`config.mk`:
```
export PLATFORM = ihp-sg13g2
export DESIGN_NAME = control_cmd_fillarea_loader
export DESIGN_NICKNAME = d
export VERILOG_FILES = /design/src/rtl/control_pkg.sv /design/src/rtl/control_field_shifter.sv /design/src/rtl/control_cmd_fillarea_loader.sv
export SDC_FILE = /design/constraint.sdc
export NUM_CORES = 1
export LEC_CHECK = 0
export BUFFER_PORTS_ARGS = -buffer_cell sg13g2_buf_2
export CAP_MARGIN = 25
export CORE_MARGIN = 20
export CORE_UTILIZATION = 57
export CTS_CLUSTER_SIZE = 5
export DETAILED_ROUTE_END_ITERATION = 6
export MAX_ROUTING_LAYER = Metal4
export PLACE_DENSITY_LB_ADDON = 0.25
export SLEW_MARGIN = 0
export SYNTH_ARGS = -nofsm -noshare
export SYNTH_HDL_FRONTEND = slang
export SYNTH_SLANG_ARGS = --single-unit
```
`constraint.sdc`:
```
create_clock -name clk -period 1.5 [get_ports clk]
set_input_delay 0.225 -clock clk [delete_from_list [all_inputs] [get_ports clk]]
set_output_delay 0.225 -clock clk [all_outputs]
set_load 0.01 [all_outputs]
```
`src/rtl/control_pkg.sv`:
```
// rtl/control_pkg.sv - shared state encoding and field-width derivations for the fill-area command path
package control_pkg;

  typedef enum logic [3:0] {
    ST_IDLE,
    ST_RX_X1,
    ST_RX_Y1,
    ST_RX_W,
    ST_RX_H,
    ST_RX_COLOR,
    ST_CHECK,
    ST_RUN,
    ST_DRAIN,
    ST_ACK,
    ST_DONE
  } loader_state_t;

  function automatic int bytes_for(input int bits);
    return (bits + 7) / 8;
  endfunction

  localparam int DEF_PIXEL_WIDTH     = 64;
  localparam int DEF_PIXEL_HEIGHT    = 32;
  localparam int DEF_BYTES_PER_PIXEL = 2;

  // Decoder, loader and subcommand all size column/row fields from these.
  localparam int NCB = $clog2(DEF_PIXEL_WIDTH);
  localparam int NRB = $clog2(DEF_PIXEL_HEIGHT);
  localparam int CB  = bytes_for(NCB);
  localparam int RB  = bytes_for(NRB);

endpackage

```
`src/rtl/control_field_shifter.sv`:
```
// rtl/control_field_shifter.sv - big-endian byte-to-field assembler with a parallel load for post-processing
module control_field_shifter #(
  parameter int WIDTH = 8
) (
  input  logic             clk,
  input  logic             reset,
  input  logic             shift,
  input  logic [7:0]       data_in,
  input  logic             load,
  input  logic [WIDTH-1:0] load_value,
  output logic [WIDTH-1:0] value
);

  // Older bytes move toward the MSB; anything past WIDTH falls off the top.
  always_ff @(posedge clk or negedge reset) begin
    if (!reset) begin
      value <= '0;
    end else if (load) begin
      value <= load_value;
    end else if (shift) begin
      value <= WIDTH'({value, data_in});
    end
  end

endmodule

```
`src/rtl/control_cmd_fillarea_loader.sv`:
```
// rtl/control_cmd_fillarea_loader.sv - collects fill-area payload, clips geometry and sequences the fill subcommand
module control_cmd_fillarea_loader
  import control_pkg::*;
#(
  parameter int PIXEL_WIDTH     = DEF_PIXEL_WIDTH,
  parameter int PIXEL_HEIGHT    = DEF_PIXEL_HEIGHT,
  parameter int BYTES_PER_PIXEL = DEF_BYTES_PER_PIXEL
) (
  input  logic                               clk,
  input  logic                               reset,
  input  logic                               cmd_start,
  input  logic [7:0]                         data_in,
  input  logic                               data_valid,
  output logic                               busy,
  output logic [$clog2(PIXEL_WIDTH)-1:0]     x1,
  output logic [$clog2(PIXEL_HEIGHT)-1:0]    y1,
  output logic [$clog2(PIXEL_WIDTH)-1:0]     width,
  output logic [$clog2(PIXEL_HEIGHT)-1:0]    height,
  output logic [BYTES_PER_PIXEL*8-1:0]       color,
  output logic                               sub_enable,
  output logic                               sub_ack,
  input  logic                               sub_done,
  output logic                               cmd_done
);

  localparam int COL_BITS  = $clog2(PIXEL_WIDTH);
  localparam int ROW_BITS  = $clog2(PIXEL_HEIGHT);
  localparam int COL_BYTES = bytes_for(COL_BITS);
  localparam int ROW_BYTES = bytes_for(ROW_BITS);
  localparam int CNTW      = 8;
  localparam logic [COL_BITS:0] COL_LIMIT = (COL_BITS + 1)'(PIXEL_WIDTH);
  localparam logic [ROW_BITS:0] ROW_LIMIT = (ROW_BITS + 1)'(PIXEL_HEIGHT);

  loader_state_t       state;
  loader_state_t       rx_next;
  logic [CNTW-1:0]     cnt;
  int                  field_bytes;
  logic                field_last;
  logic                in_rx;

  logic [COL_BITS:0]   col_avail, col_clip;
  logic [ROW_BITS:0]   row_avail, row_clip;
  logic                zero_size;

  always_comb begin
    field_bytes = 1;
    rx_next     = ST_CHECK;
    in_rx       = 1'b1;
    case (state)
      ST_RX_X1:    begin field_bytes = COL_BYTES;       rx_next = ST_RX_Y1;    end
      ST_RX_Y1:    begin field_bytes = ROW_BYTES;       rx_next = ST_RX_W;     end
      ST_RX_W:     begin field_bytes = COL_BYTES;       rx_next = ST_RX_H;     end
      ST_RX_H:     begin field_bytes = ROW_BYTES;       rx_next = ST_RX_COLOR; end
      ST_RX_COLOR: begin field_bytes = BYTES_PER_PIXEL; rx_next = ST_CHECK;    end
      default:     in_rx = 1'b0;
    endcase
  end

  assign field_last = (cnt == CNTW'(field_bytes - 1));

  // Clipping is done one bit wider so PIXEL_WIDTH - x1 cannot wrap.
  always_comb begin
    col_avail = ({1'b0, x1} >= COL_LIMIT) ? '0 : COL_LIMIT - {1'b0, x1};
    row_avail = ({1'b0, y1} >= ROW_LIMIT) ? '0 : ROW_LIMIT - {1'b0, y1};
    col_clip  = ({1'b0, width}  < col_avail) ? {1'b0, width}  : col_avail;
    row_clip  = ({1'b0, height} < row_avail) ? {1'b0, height} : row_avail;
    zero_size = (col_clip == '0) || (row_clip == '0);
  end

  logic sh_x1, sh_y1, sh_w, sh_h, sh_color, clip_load;

  assign sh_x1     = data_valid && (state == ST_RX_X1);
  assign sh_y1     = data_valid && (state == ST_RX_Y1);
  assign sh_w      = data_valid && (state == ST_RX_W);
  assign sh_h      = data_valid && (state == ST_RX_H);
  assign sh_color  = data_valid && (state == ST_RX_COLOR);
  assign clip_load = (state == ST_CHECK);

  control_field_shifter #(.WIDTH(COL_BITS)) u_x1 (
    .clk(clk), .reset(reset), .shift(sh_x1), .data_in(data_in),
    .load(1'b0), .load_value('0), .value(x1)
  );

  control_field_shifter #(.WIDTH(ROW_BITS)) u_y1 (
    .clk(clk), .reset(reset), .shift(sh_y1), .data_in(data_in),
    .load(1'b0), .load_value('0), .value(y1)
  );

  control_field_shifter #(.WIDTH(COL_BITS)) u_width (
    .clk(clk), .reset(reset), .shift(sh_w), .data_in(data_in),
    .load(clip_load), .load_value(col_clip[COL_BITS-1:0]), .value(width)
  );

  control_field_shifter #(.WIDTH(ROW_BITS)) u_height (
    .clk(clk), .reset(reset), .shift(sh_h), .data_in(data_in),
    .load(clip_load), .load_value(row_clip[ROW_BITS-1:0]), .value(height)
  );

  control_field_shifter #(.WIDTH(BYTES_PER_PIXEL * 8)) u_color (
    .clk(clk), .reset(reset), .shift(sh_color), .data_in(data_in),
    .load(1'b0), .load_value('0), .value(color)
  );

  always_ff @(posedge clk or negedge reset) begin
    if (!reset) begin
      state      <= ST_IDLE;
      cnt        <= '0;
      busy       <= 1'b0;
      sub_enable <= 1'b0;
      sub_ack    <= 1'b0;
      cmd_done   <= 1'b0;
    end else begin
      sub_ack  <= 1'b0;
      cmd_done <= 1'b0;
      if (in_rx) begin
        if (data_valid) begin
          if (field_last) begin
            cnt   <= '0;
            state <= rx_next;
          end else begin
            cnt <= cnt + 1'b1;
          end
        end
      end else begin
        case (state)
          ST_IDLE: begin
            if (cmd_start) begin
              state <= ST_RX_X1;
              busy  <= 1'b1;
              cnt   <= '0;
            end
          end
          ST_CHECK: begin
            if (zero_size) begin
              state    <= ST_DONE;
              cmd_done <= 1'b1;
            end else begin
              state      <= ST_RUN;
              sub_enable <= 1'b1;
            end
          end
          ST_RUN: begin
            if (sub_done) state <= ST_DRAIN;
          end
          // One extra enabled cycle lets the subcommand finish its last write.
          ST_DRAIN: begin
            state      <= ST_ACK;
            sub_enable <= 1'b0;
            sub_ack    <= 1'b1;
          end
          ST_ACK: begin
            state    <= ST_DONE;
            cmd_done <= 1'b1;
          end
          ST_DONE: begin
            state <= ST_IDLE;
            busy  <= 1'b0;
          end
          default: state <= ST_IDLE;
        endcase
      end
    end
  end

endmodule

```
==> metrics.txt, run 1 <==
Final Hold Viols=0; Hold-fix buffers, CTS=0; Synth Area per Inst=17.2 um^2; worst endpoint data arrival time=about 1.4 ns; Starting Density=around 60%; TAP cells=0; setup TNS=0 ns; gp weighted congestion=around 0.65; Row Count=24; initial antenna violation count=0; WL Metal3=~4.6 mm; clock latency at the later pin of the worst-skew pair=0.23 ns; Syn. warnings=1; Final Cell Area=around 6000 um^2; Post-DRT Antenna Nets=0; crit path max fanout=7; placed cell area=~6000 um^2; routed wl Metal4=between 300 and 400 um; # clock sinks=54; Root Driver=buf_4; share of cells above drive strength 1=18.2%; IO buf count=between 50 and 60; PnR worst setup slack=about 0.16 ns; core outline area=about 8800 um^2; CTS resizes=0; commonest non-fill, non-tap cell in the layout=buf_2; Final HPWL DP=8.00 mm; critical path class=reg -> reg; max_cap viols=0; ant diodes=0; PD cells=967 nW/um^2; All-Layer GR Usage=about a tenth; number of setup violations in the final report=0; Final Max Tran Viols=0; vias in the first global route=between 2000 and 3000; vias per cell=approximately 6.5; drt wl/cell=~26 um; Final Skew=between 0.004 and 0.005 ns; Layout Nets=404; Hold Crit Class=in -> reg; CTS tree=done; Cell Area, Synth=5370 um^2; max_slew headroom=approximately 88%; area of the die=about 19000 um^2; Synth Net Count=326; grt total ovfl=0; Detailed Route Iter0 Violations=about 110; DRC=0; Netlist cell types=33; post-placement setup slack=approximately 0.20 ns; Clock Path Buffers=2; status=finished clean; max-fanout violation count=0; Mapped Cells=about 310; Least-Margin Pin Slew=just over 0.3 ns; via count=~2500; Min-Delay Path Depth=2; minimum clock period=roughly 1.3 ns; largest net degree at the start of global routing=9; first-pass GRT wire length=16.2 mm; most frequent cells in the layout=buf_2 (55), dfrbpq_1 (54), o21ai_1 (31), mux2_1 (31), nand2_1 (30); Routed Wire Length=10.2 mm; total CTS buffers=9; Fmax achieved=between 0.7 and 0.8 GHz; H-tree Lvls=3; Worst setup SP type=flop; area grow syn2layout=12.0%; Leak Pwr=~210 nW; Pre-antenna DRT Iters=4; CP endpoint kind=flop; Seq cells post-synth=54; Data required, critical path=1.60 ns; postcts setup bufs=0; chip width=around 140 um; Metal2 wire length=5.16 mm; fin crit share=between 80% and 90%; unrepaired setup endpoints after global routing=no; peak supply drop=5920 uV; Seq/Total Area, Yosys=between 40% and 50%; Reg2Reg Depth=6; IO Pins=55; DIE HEIGHT=around 140 um; Reg clk slew, reported paths=0.05 ns; Tot Pwr=between 5 and 6 mW
## stage by stage
| stage | hold WS [ns] | util (%) | std cells |
|---|---|---|---|
| after detailed placement | 0.302 | 67.1 | 380 |
| after global placement | 0.289 | 67.1 | 380 |
| after global routing | 0.156 | 68.7 | 391 |
| final | 0.181 | 68.7 | 391 |
| after floorplan | 0.288 | - | 313 |
| after CTS | 0.171 | 68.7 | 391 |
## cell usage after synthesis
master	number	area, um^2
buf_1	3	21.8
o21ai_1	31	281
nor4_2	2	43.5
and2_1	8	72.6
a21o_1	4	50.8
and3_1	2	25.4
mux2_2	1	20.0
buf_16	1	45.4
buf_4	4	58.1
dfrbpq_1	54	2650
buf_8	1	23.6
xnor2_1	8	116
nor2b_1	4	36.3
nor4_1	7	76.2
xor2_1	1	14.5
nand2b_1	6	54.4
or4_1	3	43.5
nor3_1	8	72.6
a221oi_1	7	102
mux2_1	31	562
or3_1	2	25.4
nand3_1	13	118
nor2_2	1	10.9
nand4_1	4	43.5
nor2_1	21	152
inv_2	1	7.26
nand2_1	30	218
buf_2	3	27.2
or2_1	6	54.4
inv_1	24	131
a22oi_1	6	65.1
a21oi_1	15	136
nor3_2	1	16.3
## path summary, 6_finish.rpt
check,start,end,slack [ns]
setup / recovery,u_x1.value[1],u_width.value[4],0.16
hold / removal,data_in[7],u_color.value[7],0.18
setup reg to reg,u_x1.value[1],u_width.value[4],0.16
hold reg to reg,busy,busy,0.31
max in group asynchronous,reset,u_x1.value[3],0.83
min in group asynchronous,reset,busy,0.24
## where the power goes
part           internal, mW  switching (mW)
combinational         0.978            1.07
sequential             2.79           0.466
clock                 0.225           0.294
## kinds of logic after synthesis
group | count (synthesis) | share of synthesized area, %
multiplexers | 32 | 10.8
flip-flops | 54 | 49.3
XOR/XNOR | 9 | 2.43
AO/OA/AOI/OAI | 63 | 11.8
buffers and inverters | 37 | 5.84
AND/OR/NAND/NOR | 118 | 19.8
## critical path, cell delays in order (launching register included)
cell and delay (ns):
dfrbpq_1 0.25, nor4_2 0.26, a21oi_1 0.07, nor3_1 0.18
o21ai_1 0.10, a21oi_1 0.20, a221oi_1 0.14
## sequential cells by signal, summed over array words and instances (netlist names)
register        cells
busy                1
cnt                 8
sub_ack             1
u_height.value      5
cmd_done            1
u_color.value      16
u_y1.value          5
u_width.value       6
state               4
u_x1.value          6
sub_enable          1
## cell type report
cell class	instances	area, um^2
clock buffer	9	131
inverter	25	138
timing repair buffer	79	680
clock inverter	2	10.9
multi-input combinational	222	2410
fill	401	2740
sequential	54	2650
## metal layers
| layer | part of all wire, % | up-vias | track usage [%] |
|---|---|---|---|
| Metal5 | 0 | - | - |
| Metal4 | 3.7 | 0 | 0 |
| Metal3 | 46 | 77 | 11.6 |
| Metal2 | 51 | 1165 | 18.8 |
| Metal1 | - | 1290 | - |
Note: power is estimated with default switching activity, not from simulation.
==> inputs of run 2 (changes only) <==
CORE_UTILIZATION = 51   (was 57)
clock period = 1.08 ns   (was 1.5 ns; I/O delays follow)
==> metrics.txt, run 2 (synthesized netlist as in run 1, its figures left out) <==
vias in the first global route=2817; number of fill cells=between 400 and 500; fin crit share=109%; max_cap viols=0; placed insts=442; IO buf count=54; failing checks=setup timing; DIE HEIGHT=143 um; gp weighted congestion=0.592; chip width=between 100 and 150 um; Tot Pwr=roughly 9.2 mW; IO Pins=55; worst endpoint data arrival time=between 1 and 1.5 ns; critical path class=reg -> reg; Final HPWL DP=8.65 mm; H-tree Lvls=3; CP endpoint kind=flop; Clock Path Buffers=2; Final Cell Area=7030 um^2; Final Hold Viols=0; Root Driver=buf_4; Top reg by flops=u_color.value; Data required, critical path=about 1.2 ns; DRC=0; largest net degree at the start of global routing=9; Final Max Tran Viols=0; crit path max fanout=7; clock latency at the later pin of the worst-skew pair=around 0.24 ns; # clock sinks=54; All-Layer GR Usage=10.7%; most frequent cells in the layout=buf_1 (81), buf_2 (74), dfrbpq_1 (42); vias per cell=about 6; Final Skew=approximately 0.0078 ns; placed cell area=6430 um^2; core outline area=about 10000 um^2; Least-Margin Pin Slew=0.231 ns; Fmax achieved=between 0.8 and 0.9 GHz; number of setup violations in the final report=19; Hold-fix buffers, CTS=0; Reg clk slew, reported paths=0.05 ns; initial antenna violation count=0; status=complete, but fails checks; Leak Pwr=234 nW; max reg flops=16; PD cells=1310 nW/um^2; ant diodes=0; grt total ovfl=0; Worst setup SP type=flop; PnR worst setup slack=-0.0955 ns; drt wl/cell=24.2 um; Regs by FF count=u_color.value (16), cnt (8); Detailed Route Iter0 Violations=roughly 200; Routed Wire Length=roughly 12 mm; Layout Nets=slightly below 500; max_slew headroom=90.8%; unrepaired setup endpoints after global routing=yes; Pre-antenna DRT Iters=4; TAP cells=0; via count=~2900; area grow syn2layout=30.8%; area of the die=roughly 20000 um^2; Starting Density=around 53%; Row Count=26; peak supply drop=roughly 18000 uV; minimum clock period=1.18 ns; Post-Layout Cell Count=479; final core occ=between 60% and 70%; total CTS buffers=9; Post-DRT Antenna Nets=0; CTS tree=done; Hold Crit Class=in -> reg; first-pass GRT wire length=about 18 mm; max-fanout violation count=0; share of cells above drive strength 1=between 20 and 30%; commonest non-fill, non-tap cell in the layout=buf_1
run 2: timing repair:
item | 4_1_cts | 5_1_grt
resized for setup | 19 | 36
pin swaps | 35 | 30
setup buffers | 14 | 9
endpoints found under the setup margin | 51 | 52
run 2: layout make-up:
cell class	instances	area (um^2)	area share [%]
Clock buffer	13	160	2.27
Clock inverter	2	10.9	0.155
Inverter	25	140	1.99
Multi-Input combinational cell	222	2530	36.0
Sequential cell	54	2670	38.0
Timing Repair Buffer	163	1520	21.6
run 2: per-stage QoR:
| stage | setup slack, ns | setup TNS, ns | hold slack (ns) |
|---|---|---|---|
| floorplan | -0.0194 | -0.0756 | 0.258 |
| global placement | -0.0828 | -0.569 | 0.290 |
| detailed placement | -0.118 | -1.28 | 0.289 |
| CTS | -0.0829 | -0.992 | 0.0999 |
| global route | -0.186 | -2.74 | 0.0826 |
| finish | -0.0955 | -1.29 | 0.114 |
run 2: final timing paths:
| check | startpoint | end | slack [ns] | depth (start not counted) |
|---|---|---|---|---|
| max in group asynchronous | reset | u_x1.value[2] | 0.59 | 3 |
| setup / recovery | u_x1.value[1] | u_width.value[0] | -0.1 | 7 |
| hold / removal | data_in[5] | u_width.value[5] | 0.11 | 3 |
| min in group asynchronous | reset | state[2] | 0.25 | 2 |
| setup reg to reg | u_x1.value[1] | u_width.value[0] | -0.1 | 7 |
| hold reg to reg | sub_enable | sub_enable | 0.30 | 2 |
run 2: layer usage:
metal   wire, um  up-vias  GRT usage [%]
Metal2      6100     1295           19.5
Metal1         -     1467              -
Metal4       477        0              0
Metal3      5000      102           12.2
Metal5         0        -              -
run 2: where the power goes:
group	internal [mW]	switching, mW
Combinational	2.05	1.93
Sequential	3.91	0.547
Clock	0.355	0.442
Total	6.31	2.92
run 2: critical path: stages (launching register included):
cell,delay [ns]
dfrbpq_2,0.22
nor3_2,0.13
buf_2,0.13
o21ai_1,0.08
nor3_2,0.12
o21ai_1,0.10
and2_2,0.13
a221oi_1,0.14
==> inputs of run 3 (changes only) <==
CORE_UTILIZATION = 53   (was 51)
GPL_TIMING_DRIVEN = 0   (was unset)
SYNTH_HIERARCHICAL = 1   (was unset)
==> metrics.txt, run 3 <==
Seq/Total Area, Yosys=39.6%; clock latency at the later pin of the worst-skew pair=between 0.2 and 0.25 ns; Post-DRT Antenna Nets=0; final core occ=between 70% and 80%; Fmax achieved=0.658 GHz; most common cell in the netlist=mux2_1; Int Pwr=about 6.6 mW; PD cells=between 1000 and 1500 nW/um^2; Post-synth top cells=mux2_1 (82), dfrbpq_1 (54), nand2_1 (30), nor2_1 (24), o21ai_1 (20); ant diodes=0; Leak Pwr=255 nW; DIE HEIGHT=152 um; xor/xnor share of the synthesized area=roughly 2.8%; Reg clk slew, reported paths=approximately 0.060 ns; Sw Pwr=about 3.0 mW; TAP cells=0; status=complete, but fails checks; Least-Margin Pin Slew=~0.26 ns; Synth top area share=about two fifths; largest family of logic cells by synthesized area=multiplexers; minimum clock period=1.52 ns; max-fanout violation count=0; All-Layer GR Usage=12.6%; Data required, critical path=around 1.2 ns; Simple-Gate Fraction of Synth Area=approximately 17%; first-pass GRT wire length=between 20 and 25 mm; Layout Nets=594; area grow syn2layout=37.9%; area of the die=23200 um^2; chip width=152 um; Top reg by flops=u_color/value; DRC=0; Syn. warnings=8; Worst setup SP type=flop; most frequent cells in the layout=mux2_1 (82), buf_1 (79), buf_2 (76); CTS tree=done; vias in the first global route=roughly 3600; core outline area=around 12000 um^2; unrepaired setup endpoints after global routing=yes; Root Driver=buf_4; Synth area leader=dfrbpq_1; largest net degree at the start of global routing=11; IO buf count=54; sw frac=roughly 31%; number of setup violations in the final report=51; share of cells above drive strength 1=around 33%; compound-cell area share of the yosys netlist=under 10%; max_cap viols=0; CP endpoint kind=flop; post-synthesis mux area share=around 24%; drt wl/cell=between 20 and 30 um; critical path class=reg -> reg; failing checks=setup timing; Comb pwr share=51.3%; Starting Density=a little under three fifths; Final Max Tran Viols=0; Pre-antenna DRT Iters=4; Clock Path Buffers=2; max_slew headroom=between 80% and 90%; Final HPWL DP=around 10 mm; Netlist cell types=35; clock share of power=8.7%; top cells by area, synth=dfrbpq_1 (40%), mux2_1 (22%), nand2_1 (3.3%); gp weighted congestion=0.643; worst endpoint data arrival time=roughly 1.6 ns; PnR worst setup slack=-0.440 ns; IO Pins=55; Detailed Route Iter0 Violations=approximately 310; placed cell area=just under 8000 um^2; Row Count=28; Primary FF master, synth=dfrbpq_1; Seq cells post-synth=54; initial antenna violation count=0; Final Cell Area=9210 um^2; # clock sinks=54; Mapped Cells=between 300 and 400; Final Skew=around 0.0099 ns; fin crit share=141%; vias per cell=~6.2; Hold WS=about 0.15 ns; commonest non-fill, non-tap cell in the layout=mux2_1; Routed Wire Length=16.1 mm; Cell Area, Synth=between 6000 and 7000 um^2; via count=between 3000 and 4000; total CTS buffers=9; Regs by FF count=u_color/value (16), cnt (8); crit path max fanout=5; max reg flops=16; peak supply drop=about 22000 uV; Hold Crit Class=in -> reg; Final Hold Viols=0; part of the power in registers=40.0%; grt total ovfl=0; Synth Area per Inst=17.9 um^2; H-tree Lvls=3
==> run 3: cell count changes in the layout (fill, tap and decap cells not counted), moves of 8 or more <==
cell and change:
mux2_1 +51, tielo +34, buf_16 +12, o21ai_1 -11, inv_1 -10, dfrbpq_1 -8
dfrbpq_2 +8
==> run 3: layer usage <==
layer | share of wire [%] | global-route usage [%] | vias up | wire, um
Metal1 | - | - | 1767 | -
Metal2 | 55 | 25.0 | 1682 | 8840
Metal3 | 39 | 12.4 | 181 | 6240
Metal4 | 6.6 | 0.551 | 0 | 1070
Metal5 | 0 | - | - | 0
==> run 3: area by class of cell <==
type / count / area, um^2
plain buffers: 16 / 367
clock buffers: 14 / 167
clock inverters: 2 / 10.9
fillers: 450 / 2630
inverters: 15 / 107
multi-input cells: 282 / 3710
flip-flops and latches: 54 / 2680
tie cells: 34 / 247
repair buffers: 169 / 1910
==> run 3: power by group through the flow <==
stage | logic [mW] | clock network, mW | registers, mW
after floorplan | 2.57 | 0 | 3.83
after global placement | 3.33 | 0 | 3.84
after detailed placement | 3.57 | 0 | 3.83
after CTS | 4.56 | 0.844 | 3.80
after global routing | 5.21 | 0.929 | 3.89
final | 4.92 | 0.836 | 3.84
==> run 3: repair_timing <==
item / 4_1_cts / 5_1_grt
pin swaps: 46 / 38
setup buffers: 71 / 23
setup endpoints to repair: 52 / 52
hold buffers: 0 / 0
gates cloned: 0 / 0
gates resized for setup: 94 / 30
==> run 3: per-stage QoR <==
step / cells / setup slack [ns] / total power [mW] / setup TNS, ns
floorplan: 406 / -0.300 / 6.39 / -3.70
global placement: 460 / -0.422 / 7.18 / -8.18
detailed placement: 485 / -0.631 / 7.40 / -20.23
CTS: 568 / -0.421 / 9.20 / -8.91
global route: 586 / -0.525 / 10.0 / -13.39
finish: 586 / -0.440 / 9.59 / -10.22
==> run 3: cells by family (layout without fill, tap and decap cells) <==
group	after synthesis	count (layout)
mux	89	89
buf+inv	36	216
xor+xnor	13	13
simple gates	123	123
compound gates	57	57
other cells	1	34
flops	54	54
==> run 3: worst max-delay path: stages (launching register included) <==
cell      delay [ns]
dfrbpq_2        0.22
buf_16          0.08
nor4_2          0.12
buf_2           0.12
buf_8           0.08
mux2_1          0.10
nand4_1         0.08
a221oi_1        0.15
mux2_1          0.23
a21oi_2         0.10
a21o_1          0.13
==> run 3: path summary, 6_finish.rpt <==
check | from | end | slack (ns) | cells after the start
setup / recovery | u_x1/value[0] | cmd_done | -0.44 | 10
hold / removal | data_valid | cnt[0] | 0.15 | 3
setup reg to reg | u_x1/value[0] | cmd_done | -0.44 | 10
hold reg to reg | sub_enable | sub_enable | 0.31 | 2
max in group asynchronous | reset | u_color/value[2] | 0.29 | 4
min in group asynchronous | reset | u_width/value[4] | 0.27 | 2
